===== src/rtl/mem_arbiter.sv =====
// Round-robin arbiter funnelling NUM_CH requesters onto one memory port.
// Only one transaction is in flight at a time. Faults are answered without touching memory.
module mem_arbiter #(
    parameter int unsigned NUM_CH    = 3,
    parameter int unsigned ADDR_W    = 32,
    parameter int unsigned DATA_W    = 32,
    parameter int unsigned MEM_BYTES = 65536,
    parameter int unsigned TIMEOUT   = 64
) (
    input  logic                       CLK,
    input  logic                       RESET,
    input  logic [NUM_CH-1:0]          req_valid,
    output logic [NUM_CH-1:0]          req_ready,
    input  logic [NUM_CH-1:0]          req_we,
    input  logic [NUM_CH*ADDR_W-1:0]   req_addr,
    input  logic [NUM_CH*DATA_W-1:0]   req_wdata,
    output logic [NUM_CH-1:0]          rsp_valid,
    output logic [DATA_W-1:0]          rsp_data,
    output logic                       rsp_exc_valid,
    output logic [3:0]                 rsp_exc_code,
    output logic                       mem_req_valid,
    input  logic                       mem_req_ready,
    output logic                       mem_we,
    output logic [ADDR_W-1:0]          mem_addr,
    output logic [DATA_W-1:0]          mem_wdata,
    input  logic                       mem_rsp_valid,
    input  logic [DATA_W-1:0]          mem_rsp_data
);

    localparam int unsigned CH_W  = $clog2(NUM_CH);
    localparam int unsigned CNT_W = $clog2(TIMEOUT + 1);

    typedef enum logic [1:0] {IDLE, ISSUE, WAIT, RESP} state_t;

    state_t              state, state_nxt;
    logic [CH_W-1:0]     last_grant, grant, cur_ch;
    logic                any_req;
    int unsigned         idx;
    logic [ADDR_W-1:0]   sel_addr, cur_addr;
    logic [DATA_W-1:0]   sel_wdata, cur_wdata, rsp_data_r;
    logic                sel_we, cur_we;
    logic                misaligned, out_of_range, accept_exc;
    logic [3:0]          accept_code, code_r;
    logic                exc_r;
    logic [CNT_W-1:0]    cnt;
    logic                timed_out;

    function automatic logic [3:0] fault_code(input logic misal, input logic we, input logic fetch);
        if (misal) return we ? 4'd6 : (fetch ? 4'd0 : 4'd4);
        return we ? 4'd7 : (fetch ? 4'd1 : 4'd5);
    endfunction

    // Search starts one past the last winner so every channel gets a turn.
    always_comb begin
        grant   = last_grant;
        any_req = 1'b0;
        idx     = 0;
        for (int unsigned i = 1; i <= NUM_CH; i++) begin
            idx = 32'(last_grant) + i;
            if (idx >= NUM_CH) idx = idx - NUM_CH;
            if (!any_req && req_valid[CH_W'(idx)]) begin
                any_req = 1'b1;
                grant   = CH_W'(idx);
            end
        end
    end

    always_comb begin
        sel_addr     = req_addr[grant*ADDR_W +: ADDR_W];
        sel_wdata    = req_wdata[grant*DATA_W +: DATA_W];
        sel_we       = req_we[grant];
        misaligned   = sel_addr[1:0] != 2'b00;
        out_of_range = 64'(sel_addr) >= 64'(MEM_BYTES);
        accept_exc   = misaligned || out_of_range;
        accept_code  = accept_exc ? fault_code(misaligned, sel_we, grant == '0) : 4'd0;
    end

    assign timed_out = cnt >= CNT_W'(TIMEOUT - 1);

    always_comb begin
        state_nxt = state;
        req_ready = '0;
        case (state)
            IDLE: begin
                if (any_req && RESET) begin
                    req_ready[grant] = 1'b1;
                    state_nxt = accept_exc ? RESP : ISSUE;
                end
            end
            ISSUE: begin
                if (timed_out)          state_nxt = RESP;
                else if (mem_req_ready) state_nxt = WAIT;
            end
            WAIT: begin
                // A response landing on the final cycle still counts as completion.
                if (mem_rsp_valid || timed_out) state_nxt = RESP;
            end
            default: state_nxt = IDLE;
        endcase
    end

    always_ff @(posedge CLK or negedge RESET) begin
        if (!RESET) begin
            state      <= IDLE;
            last_grant <= CH_W'(NUM_CH - 1);
            cnt        <= '0;
            cur_ch     <= '0;
            cur_addr   <= '0;
            cur_wdata  <= '0;
            cur_we     <= 1'b0;
            exc_r      <= 1'b0;
            code_r     <= '0;
            rsp_data_r <= '0;
        end else begin
            state <= state_nxt;
            case (state)
                IDLE: begin
                    if (any_req) begin
                        cur_ch     <= grant;
                        cur_addr   <= sel_addr;
                        cur_wdata  <= sel_wdata;
                        cur_we     <= sel_we;
                        last_grant <= grant;
                        cnt        <= '0;
                        exc_r      <= accept_exc;
                        code_r     <= accept_code;
                        rsp_data_r <= '0;
                    end
                end
                ISSUE: begin
                    cnt <= cnt + 1'b1;
                    if (timed_out) begin
                        exc_r  <= 1'b1;
                        code_r <= fault_code(1'b0, cur_we, cur_ch == '0);
                    end
                end
                WAIT: begin
                    cnt <= cnt + 1'b1;
                    if (mem_rsp_valid) begin
                        rsp_data_r <= cur_we ? '0 : mem_rsp_data;
                    end else if (timed_out) begin
                        exc_r  <= 1'b1;
                        code_r <= fault_code(1'b0, cur_we, cur_ch == '0);
                    end
                end
                default: ;
            endcase
        end
    end

    assign mem_req_valid = state == ISSUE;
    assign mem_we        = mem_req_valid & cur_we;
    assign mem_addr      = mem_req_valid ? cur_addr  : '0;
    assign mem_wdata     = mem_req_valid ? cur_wdata : '0;

    always_comb begin
        rsp_valid = '0;
        if (state == RESP) rsp_valid[cur_ch] = 1'b1;
    end

    assign rsp_exc_valid = (state == RESP) & exc_r;
    assign rsp_exc_code  = (state == RESP) ? code_r : '0;
    assign rsp_data      = (state == RESP && !exc_r) ? rsp_data_r : '0;

endmodule


===== config.mk =====
export PLATFORM = ihp-sg13g2
export DESIGN_NAME = mem_arbiter
export DESIGN_NICKNAME = d
export VERILOG_FILES = /design/src/rtl/mem_arbiter.sv
export SDC_FILE = /design/constraint.sdc
export NUM_CORES = 1
export LEC_CHECK = 0
export ABC_AREA = 1
export ABC_CLOCK_PERIOD_IN_PS = 4130
export BUFFER_PORTS_ARGS = -buffer_cell sg13g2_buf_2
export CORE_MARGIN = 30
export CORE_UTILIZATION = 53
export CTS_BUF_LIST = sg13g2_buf_8
export CTS_CLUSTER_SIZE = 7
export DETAILED_ROUTE_END_ITERATION = 10
export PLACE_DENSITY = 0.9
export SYNTH_ARGS = -nofsm -noshare
export SYNTH_HDL_FRONTEND = slang
export SYNTH_SLANG_ARGS = --single-unit

===== constraint.sdc =====
create_clock -name CLK -period 4.13 [get_ports CLK]
set_input_delay 0.826 -clock CLK [delete_from_list [all_inputs] [get_ports CLK]]
set_output_delay 0.826 -clock CLK [all_outputs]
set_load 0.02 [all_outputs]

-- After elaboration in Yosys (flattened, before gate mapping)
Index checks and enable logic that the tools add are counted.
- equality and inequality tests: 9
- bitwise logic cells: 2
- muxes and demuxes: 58
- shift operators: 2
- order comparisons: 12
- add/subtract/negate cells: 7
- reduce and logical (&&, ||, !) cells: 24
- operator list (kind ; number):
    two-way mux 32 bit ; 6
    variable part select 96 x 8 -> 32 bit ; 2
    one-hot mux 32 bit (2 select lines) ; 1
    >= comparator 32 x 17 -> 1 bit (second input constant) ; 1
    two-way mux 4 bit ; 7
    two-way mux 3 bit ; 9
    two-way mux 2 bit ; 11
    less-than comparator 2 x 3 -> 1 bit (second input constant) ; 5
    one-hot mux 7 bit (2 select lines) ; 1
    two-way mux 1 bit ; 13
    one-hot mux 4 bit (3 select lines) ; 1
    inequality test 2 bit (second input constant) ; 5
    >= comparator 3 x 2 -> 1 bit (second input constant) ; 3
    AND reduction 3 bit ; 3
    binary-select mux 1 bit (select 2 bit) ; 4
    adder 7 x 1 -> 7 bit (second input constant) ; 1
    >= comparator 7 x 6 -> 1 bit (second input constant) ; 1
    two-way mux 7 bit ; 1
    adder 2 x 2 -> 3 bit (second input constant) ; 2
    logical AND 1 bit ; 6
    zero test 2 bit ; 3
    one-hot mux 2 bit (3 select lines) ; 1
    nonzero test 2 bit ; 3
    subtractor 2 bit (second input constant) ; 3
    13 further kinds ; 21
- word-level logic and storage cells: 124
- bits in registers: 115

-- Longest topological paths before layout
Gate-level depths: netlist of the first run.
- depth in word-level cells: 20
- gate-level depth with buffers: 19

-- Worst setup path after synthesis of the first run
OpenSTA, ideal clock, no wires.
- path type: input to output
- start: input port req_valid[2]
- end: output port req_ready[1]
- required time: 3304 ps
- path buffers: 1
- cell stages on the path: 10
- arrival time: 1713 ps
- slack: 1591 ps
- cells stage by stage: nand3_1 > nand2_1 > nor2_2 > nand2_2 > nand2_1 > nand2_2 > buf_8 > nor2_2 > inv_2 > nor3_1
- longest elaborated chain between the ends: 15
- elaborated cells between the ends (all ways): 24
- those cells by class: 2 x order compare; 16 x mux; 6 x reduce/logical
- ends and longest elaborated chain (what ; RTL line ; text):
    start: declaration ; 12 ; input logic [NUM_CH-1:0] req_valid,
    binary-select mux 1 bit (select 2 bit) ; 61 ; if (!any_req && req_valid[CH_W'(idx)]) begin
    two-way mux 1 bit (not written as such) ; 61 ;
    two-way mux 1 bit ; 61 ;
    zero test 1 bit ; 61 ;
    logical AND 1 bit ; 61 ;
    two-way mux 1 bit ; 61 ;
    zero test 1 bit ; 61 ;
    logical AND 1 bit ; 61 ;
    two-way mux 2 bit ; 61 ;
    less-than comparator 2 x 3 -> 1 bit (not written as such) / >= comparator 2 x 1 -> 1 bit (equally long branches) ; 86 ; req_ready[grant] = 1'b1;
    logical AND 1 bit (not written as such) ; 86 ;
    two-way mux 1 bit (not written as such) ; 86 ;
    demux 1 bit (select 2 bit) ; 86 ;
    two-way mux 3 bit (*) ; 85 ; if (any_req && RESET) begin
    two-way mux 3 bit (*) ; 83 ; case (state)
    end: declaration ; 13 ; output logic [NUM_CH-1:0] req_ready,
Every way passes the cells marked *; elsewhere a longest branch is shown, timed or not. The select of a mux whose other input is x is not followed.

-- Worst setup path in the final report of the first run
- start: input port req_valid[2]
- end: output port req_ready[0]
Same word-level chain as after synthesis.

==> results of run 1 <==
[area by class of cell]
cell class	instances	area share, %
clock inverters	15	0.509
inverters	111	3.81
flip-flops and latches	113	34.5
tie cells	1	0.0453
clock buffers	49	7.21
repair buffers	437	23.7
multi-input cells	536	30.2
[how the worst min path moves through the flow]
stage	cells past startpoint	end	startpoint	slack (ns)
after floorplan	2	cnt[5]$_DFFE_PN0P_	cnt[5]$_DFFE_PN0P_	0.26
final	2	code_r[0]$_DFFE_PN0P_	code_r[0]$_DFFE_PN0P_	0.29
after global routing	2	code_r[0]$_DFFE_PN0P_	code_r[0]$_DFFE_PN0P_	0.31
after CTS	2	cnt[5]$_DFFE_PN0P_	cnt[5]$_DFFE_PN0P_	0.29
after detailed placement	2	cnt[5]$_DFFE_PN0P_	cnt[5]$_DFFE_PN0P_	0.28
after global placement	2	cnt[5]$_DFFE_PN0P_	cnt[5]$_DFFE_PN0P_	0.27
[where the power goes]
part | total, mW | internal [mW] | switching (mW)
clock network | 1.28 | 0.876 | 0.401
registers | 2.23 | 2.14 | 0.0950
logic | 2.62 | 0.899 | 1.72
total | 6.13 | 3.91 | 2.21
[registers in the layout, summed over array words and instances, names as in the netlist]
name / cells
cnt: 7
code_r: 3
cur_addr: 32
cur_ch: 1
cur_wdata: 32
cur_we: 1
exc_r: 1
last_grant: 2
rsp_data_r: 32
state: 2
[cells in the mapped netlist, drive strengths merged]
library cell and instances:
nor2b 31, nand3 82, dfrbpq 113, mux2 10, nand2 66, nor4 1, nand4 1, xor2 1
and2 1, o21ai 49, xnor2 1, inv 111, a22oi 95, a21oi 59, a221oi 1, tielo 1
buf 60, nor2 123, a21o 2, nor3 11, nand2b 2
[routing by layer]
layer,track usage (%),part of all wire [%],vias to the layer above
Metal2,28.9,50,3363
Metal5,0,0,-
Metal4,0.258,4.8,0
Metal1,-,-,3705
Metal3,18.1,45,273
[placed cells by master (no fill, tap or decap), drive strengths merged, types with 2 or more instances in the layout]
| cell type | instances |
|---|---|
| buf | 486 |
| inv | 126 |
| nand2b | 2 |
| mux2 | 10 |
| nor3 | 11 |
| nand3 | 82 |
| a21o | 2 |
| a21oi | 59 |
| dfrbpq | 113 |
| nor2b | 31 |
| nor2 | 123 |
| nand2 | 66 |
| a22oi | 95 |
| o21ai | 49 |
[cells by family (layout without fill, tap and decap cells)]
logic type,Yosys count,after routing
xor gates and xnor gates,2,2
buffers and inverters,171,612
AOI/OAI and AO/OA,206,206
DFF,113,113
and+or+nand+nor,318,318
other,1,1
muxes,10,10
[through the flow]
step,cells,area [µm²],hold WS [ns],setup WS (ns)
global placement,1198,14800,0.273,1.40
global route,1262,16000,0.305,1.25
CTS,1262,16000,0.285,1.35
finish,1262,16000,0.290,1.32
floorplan,821,11600,0.262,1.59
detailed placement,1198,14800,0.279,1.28
[critical path, delay by kind of cell]
kind	cells	cell delay [ns]
compound gates	1	0.15
buf+inv	3	0.39
simple gates	6	0.62
==> out/results.tsv, run 1 <==
stage	metric	value	unit
critical_path	Setup crit end	req_ready[0]	
synth	mux share of post-synthesis cell area	1.57	%
synth	post-synthesis compound-gate area fraction	17.8	%
layout	register area	5540	µm²
synth	simple-gate portion of the synthesized area	22.3	%
critical_path	critical path required time	3.30	ns
timing	Period Utilization, post-route	68.0	%
critical_path	critical path peak fanout	7	
layout	Antenna Cells	0	
synth	sequential-to-total area share from yosys stat	47.9	%
floorplanning	total die area	43100	µm²
placed_design	RD Place Congestion	0.636	
layout	fill cell count	971	
timing	final setup violation count	0	
grt	first-pass GRT wire length	54500	µm
timing	Max Fclk	0.356	GHz
placed_design	dpl hpwl	32200	µm
synth	Yosys Warn Count	1	
synth	xor/xnor share of the synthesized area	0.251	%
clock_network	Hold Buf Count CTS	0	
layout	fin util	73.8	%
layout	Area growth syn-to-layout	38.7	%
critical_path	CP Cell Sequence	buf_2 -> nand3_1 -> nand2_1 -> nor2_2 -> nand2_2 -> a21oi_2 -> buf_1 -> nand2_2 -> nor3_1 -> buf_2	
floorplanning	row cnt	39	
floorplanning	Die X	208	µm
grt	initial antenna violation count	0	
synth	Post-Syn Area	11600	µm²
floorplanning	Well Taps	0	
critical_path	r2r endpoint	cur_addr[11]$_DFFE_PN0P_	
clock_network	Setup Fix Bufs, Post-CTS	0	
critical_path	CP endpoint kind	output pin	
timing	RSZ-0062 raised after global routing	false	
synth	main combinational cell family by area after synthesis	simple AND/OR/NAND/NOR gates	
timing	fin. max-slew vios	0	
critical_path	Startpoint Class	input port	
critical_path	R2R cell count	16	
timing	Slew HR	85.9	%
clock_network	maximum root-to-sink buffer count	3	
layout	layout cell share with drive strength beyond 1	32.0	%
critical_path	worst reg-to-reg setup slack	1.63	ns
routing	Metal2 wire length	19400	µm
critical_path	CP Class	in -> out	
layout	Final nets	1483	
routing	Final ANT Viol Nets	0	
timing	max-fanout violation count	1	
synth	#FFs+latches synth	113	
critical_path	CP startpoint	req_valid[2]	
routing	via count	7341	
clock_network	clk sink count	113	
routing	Metal4 wire length	1830	µm
synth	Cell variety after synth	29	
grt	vias in the first global route	7321	
clock_network	Clock Tree Root	buf_8	
grt	gr usage total	11.5	%
floorplanning	die height	208	µm
clock_network	clk slew on worst S/H paths	0.02	ns
routing	Routed WL per cell	30.5	µm
critical_path	RR Startpoint	last_grant[0]$_DFFE_PN0P_	
synth	biggest area consumer among synthesized cells	dfrbpq_1	
routing	WL final	38400	µm
critical_path	Worst Path Arrival	1.98	ns
timing	Worst Max-Slew Pin Slew	0.353	ns
clock_network	TritonCTS clock tree	done	
floorplanning	I/O pins	343	
synth	Synth top area share	47.9	%
grt	gr ovfl total	0	
min_path	Hold Path Class	reg -> reg	
pwr	Lkg Pwr	487	nW
outcome	failing checks	max-fanout violations	
outcome	outcome	complete, but fails checks	
clock_network	post_cts resized	0	
routing	Initial DRT Pass Iterations	4	
critical_path	Crit-path slowest cell	buf_1	
pwr	peak supply drop	6600	µV
routing	wire length on Metal3	17200	µm
clock_network	Num CTS Buffers	49	
timing	final hold vios	0	
critical_path	CP max stage delay	0.19	ns
timing	Period minus WS final	2.81	ns
routing	vias per cell	5.82	
timing	Worst Skew	0.00642	ns
layout	multi-input logic area	4850	µm²
pwr	Design Power	6.13	mW
job	max cap viols	0	
synth	top cells by area, synth	dfrbpq_1, a22oi_1, nor2_1	
floorplanning	initial core utilization	53.2	%
floorplanning	core area	21700	µm²
synth	Mean Syn Cell Area	14.1	µm²
synth	cell count after synthesis	821	
routing	Post-route DRC	0	
clock_network	H-tree level count	5	
pwr	PwrDens	382	nW/µm²
clock_network	worst skew pair latency	0.29	ns
grt	largest net degree at the start of global routing	17	
routing	Initial DRC Count	499	
timing	setup TNS	0	ns
synth	syn_nets	1055	
placed_design	# port buffers	341	
(Power assumes the default switching activity.)
==> run 2, diff against run 1 <==
Settings changed: ABC_CLOCK_PERIOD_IN_PS 4130 to 2700, CORE_UTILIZATION 53 to 49, PLACE_DENSITY 0.9 to 0.84.
Clock period 4.13 ns to 2.7 ns, I/O delays scaled along.
==> run 2 against run 1 <==
Net effect:
- the flow still finishes with violations (max-fanout violations)
- non-clock buffer count grew 8
- worst setup slack lost 1.1 ns
- via count shrank 0.29%
- die area grew 5.8%
- highest routed layer is now Metal5
==> out/results.tsv, run 2 (synthesis gave the netlist of run 1 again) <==
stage	metric	value	unit	change
layout	most common cell after layout, fill and taps aside	buf_2		
placed_design	RD Place Congestion	0.640		+0.69%
floorplanning	row cnt	40		+2.6%
placed_design	Setup WS pre-CTS	0.341	ns	-0.939 ns
grt	first-pass GRT wire length	54500	µm	about the same
grt	gr ovfl total	0		unchanged
clock_network	Clock Tree Root	buf_8		
timing	setup TNS	0	ns	unchanged
layout	fin cells	1270		+0.63%
layout	Final nets	1491		+0.54%
layout	top flop regs	cur_addr: 32 flops, cur_wdata: 32 flops, rsp_data_r: 32 flops		
clock_network	worst skew pair latency	0.30	ns	about the same
timing	final hold vios	0		unchanged
critical_path	critical path peak fanout	8		+1
clock_network	Hold Buf Count CTS	0		unchanged
clock_network	post_cts resized	0		unchanged
timing	final setup margin	0.179	ns	-1.14 ns
pwr	peak supply drop	8150	µV	+24%
pwr	PwrDens	586	nW/µm²	+53%
timing	Slew HR	89.2	%	+3.3 points
grt	largest net degree at the start of global routing	17		unchanged
layout	fill cell count	1176		+21%
pwr	Lkg Pwr	553	nW	+14%
clock_network	clk sink count	113		unchanged
clock_network	clk slew on worst S/H paths	0.02	ns	about the same
routing	Initial DRT Pass Iterations	5		+1
timing	Hold WS	0.285	ns	-0.00485 ns
outcome	failing checks	max-fanout violations		
timing	Period Utilization, post-route	93.4	%	
timing	Worst Skew	0.0113	ns	+0.00489 ns
timing	max-fanout violation count	1		unchanged
clock_network	Num CTS Buffers	49		unchanged
grt	vias in the first global route	7245		-1.0%
timing	final setup violation count	0		unchanged
routing	Routed WL per cell	30.2	µm	-0.76%
critical_path	Startpoint Class	flip-flop		
routing	Metal4 wire length	1500	µm	-18%
routing	Metal2 wire length	19700	µm	+1.5%
placed_design	dpl hpwl	32500	µm	+0.89%
floorplanning	die height	214	µm	+2.8%
layout	most frequent cells in the layout	buf_2, inv_1, nor2_1		
critical_path	CP endpoint kind	output pin		
critical_path	critical path required time	2.16	ns	-1.14 ns
routing	via count	7320		-0.29%
timing	Period minus WS final	2.52	ns	
grt	gr usage total	10.8	%	-0.70 points
grt	initial antenna violation count	0		unchanged
floorplanning	total die area	45600	µm²	+5.8%
outcome	outcome	complete, but fails checks		
placed_design	# port buffers	341		unchanged
placed_design	Cells after DPL	1206		+0.67%
floorplanning	Well Taps	0		unchanged
min_path	Hold Path Class	reg -> reg		
floorplanning	Die X	214	µm	+2.8%
timing	fin. max-slew vios	0		unchanged
clock_network	TritonCTS clock tree	done		
routing	Initial DRC Count	405		-19%
clock_network	H-tree level count	5		unchanged
routing	Final ANT Viol Nets	0		unchanged
clock_network	Setup Fix Bufs, Post-CTS	0		unchanged
timing	Worst Max-Slew Pin Slew	0.270	ns	-0.0827 ns
critical_path	Worst Path Arrival	1.98	ns	about the same
floorplanning	core area	23200	µm²	+6.6%
layout	fin util	69.6	%	-4.3 points
floorplanning	I/O pins	343		unchanged
layout	Antenna Cells	0		unchanged
timing	RSZ-0062 raised after global routing	false		
layout	design area	16100	µm²	+0.43%
routing	Post-route DRC	0		unchanged
placed_design	Placed Instance Area	14900	µm²	+0.47%
pwr	Design Power	9.43	mW	+54%
routing	WL final	38400	µm	-0.13%
floorplanning	initial core utilization	49.9	%	-3.3 points
job	max cap viols	0		unchanged
timing	Max Fclk	0.397	GHz	
routing	wire length on Metal3	17200	µm	-0.16%
routing	vias per cell	5.76		-0.91%
layout	layout cell share with drive strength beyond 1	32.3	%	+0.27 points
layout	Area growth syn-to-layout	39.3	%	
critical_path	CP Class	reg -> out		
clock_network	maximum root-to-sink buffer count	3		unchanged
==> run 2: cell count changes in the layout (fill, tap and decap cells not counted), sizes merged <==
| cell | previous run | this run |
|---|---|---|
| buf | 486 | 494 |
==> run 2: where the power goes <==
group,switching [mW],internal (mW)
clock network,0.613,1.34
registers,0.146,3.27
logic,2.66,1.41
total,3.42,6.02
==> run 2: path summary, 6_finish.rpt <==
| path | from | endpoint | slack [ns] | depth (start not counted) |
|---|---|---|---|---|
| min in group asynchronous | RESET | cur_wdata[20]$_DFFE_PN0P_ | 0.50 | 1 |
| worst min-delay path | cnt[5]$_DFFE_PN0P_ | cnt[5]$_DFFE_PN0P_ | 0.28 | 2 |
| max in group asynchronous | RESET | cur_addr[28]$_DFFE_PN0P_ | 1.20 | 5 |
| worst max-delay path | last_grant[0]$_DFFE_PN0P_ | req_ready[1] | 0.18 | 12 |
| worst min register to register | cnt[5]$_DFFE_PN0P_ | cnt[5]$_DFFE_PN0P_ | 0.28 | 2 |
| worst max register to register | last_grant[0]$_DFFE_PN0P_ | cur_addr[15]$_DFFE_PN0P_ | 0.39 | 14 |
==> run 2: layout make-up <==
cell class	count	area [µm²]	area share [%]
Inverter	111	611	3.80
Tie cell	1	7.26	0.0451
Timing Repair Buffer	445	3860	24.0
Multi-Input combinational cell	536	4850	30.1
Clock inverter	15	81.6	0.507
Sequential cell	113	5540	34.4
Clock buffer	49	1160	7.18
==> run 2: critical path, stage by stage, from the launching register on <==
cell      delay [ns]
dfrbpq_1        0.24
buf_1           0.19
xor2_1          0.23
nand2_1         0.12
nand3_1         0.07
nand2_1         0.06
nand2_1         0.05
nand2_2         0.07
nor2_2          0.15
buf_1           0.18
inv_2           0.08
nor3_1          0.10
buf_2           0.14
==> run 2: layer usage <==
metal   up-vias  part of all wire, %  track usage (%)
Metal5        -                0.057                0
Metal4        4                  3.9            0.395
Metal3      202                   45             17.1
Metal2     3386                   51             26.8
Metal1     3728                    -                -
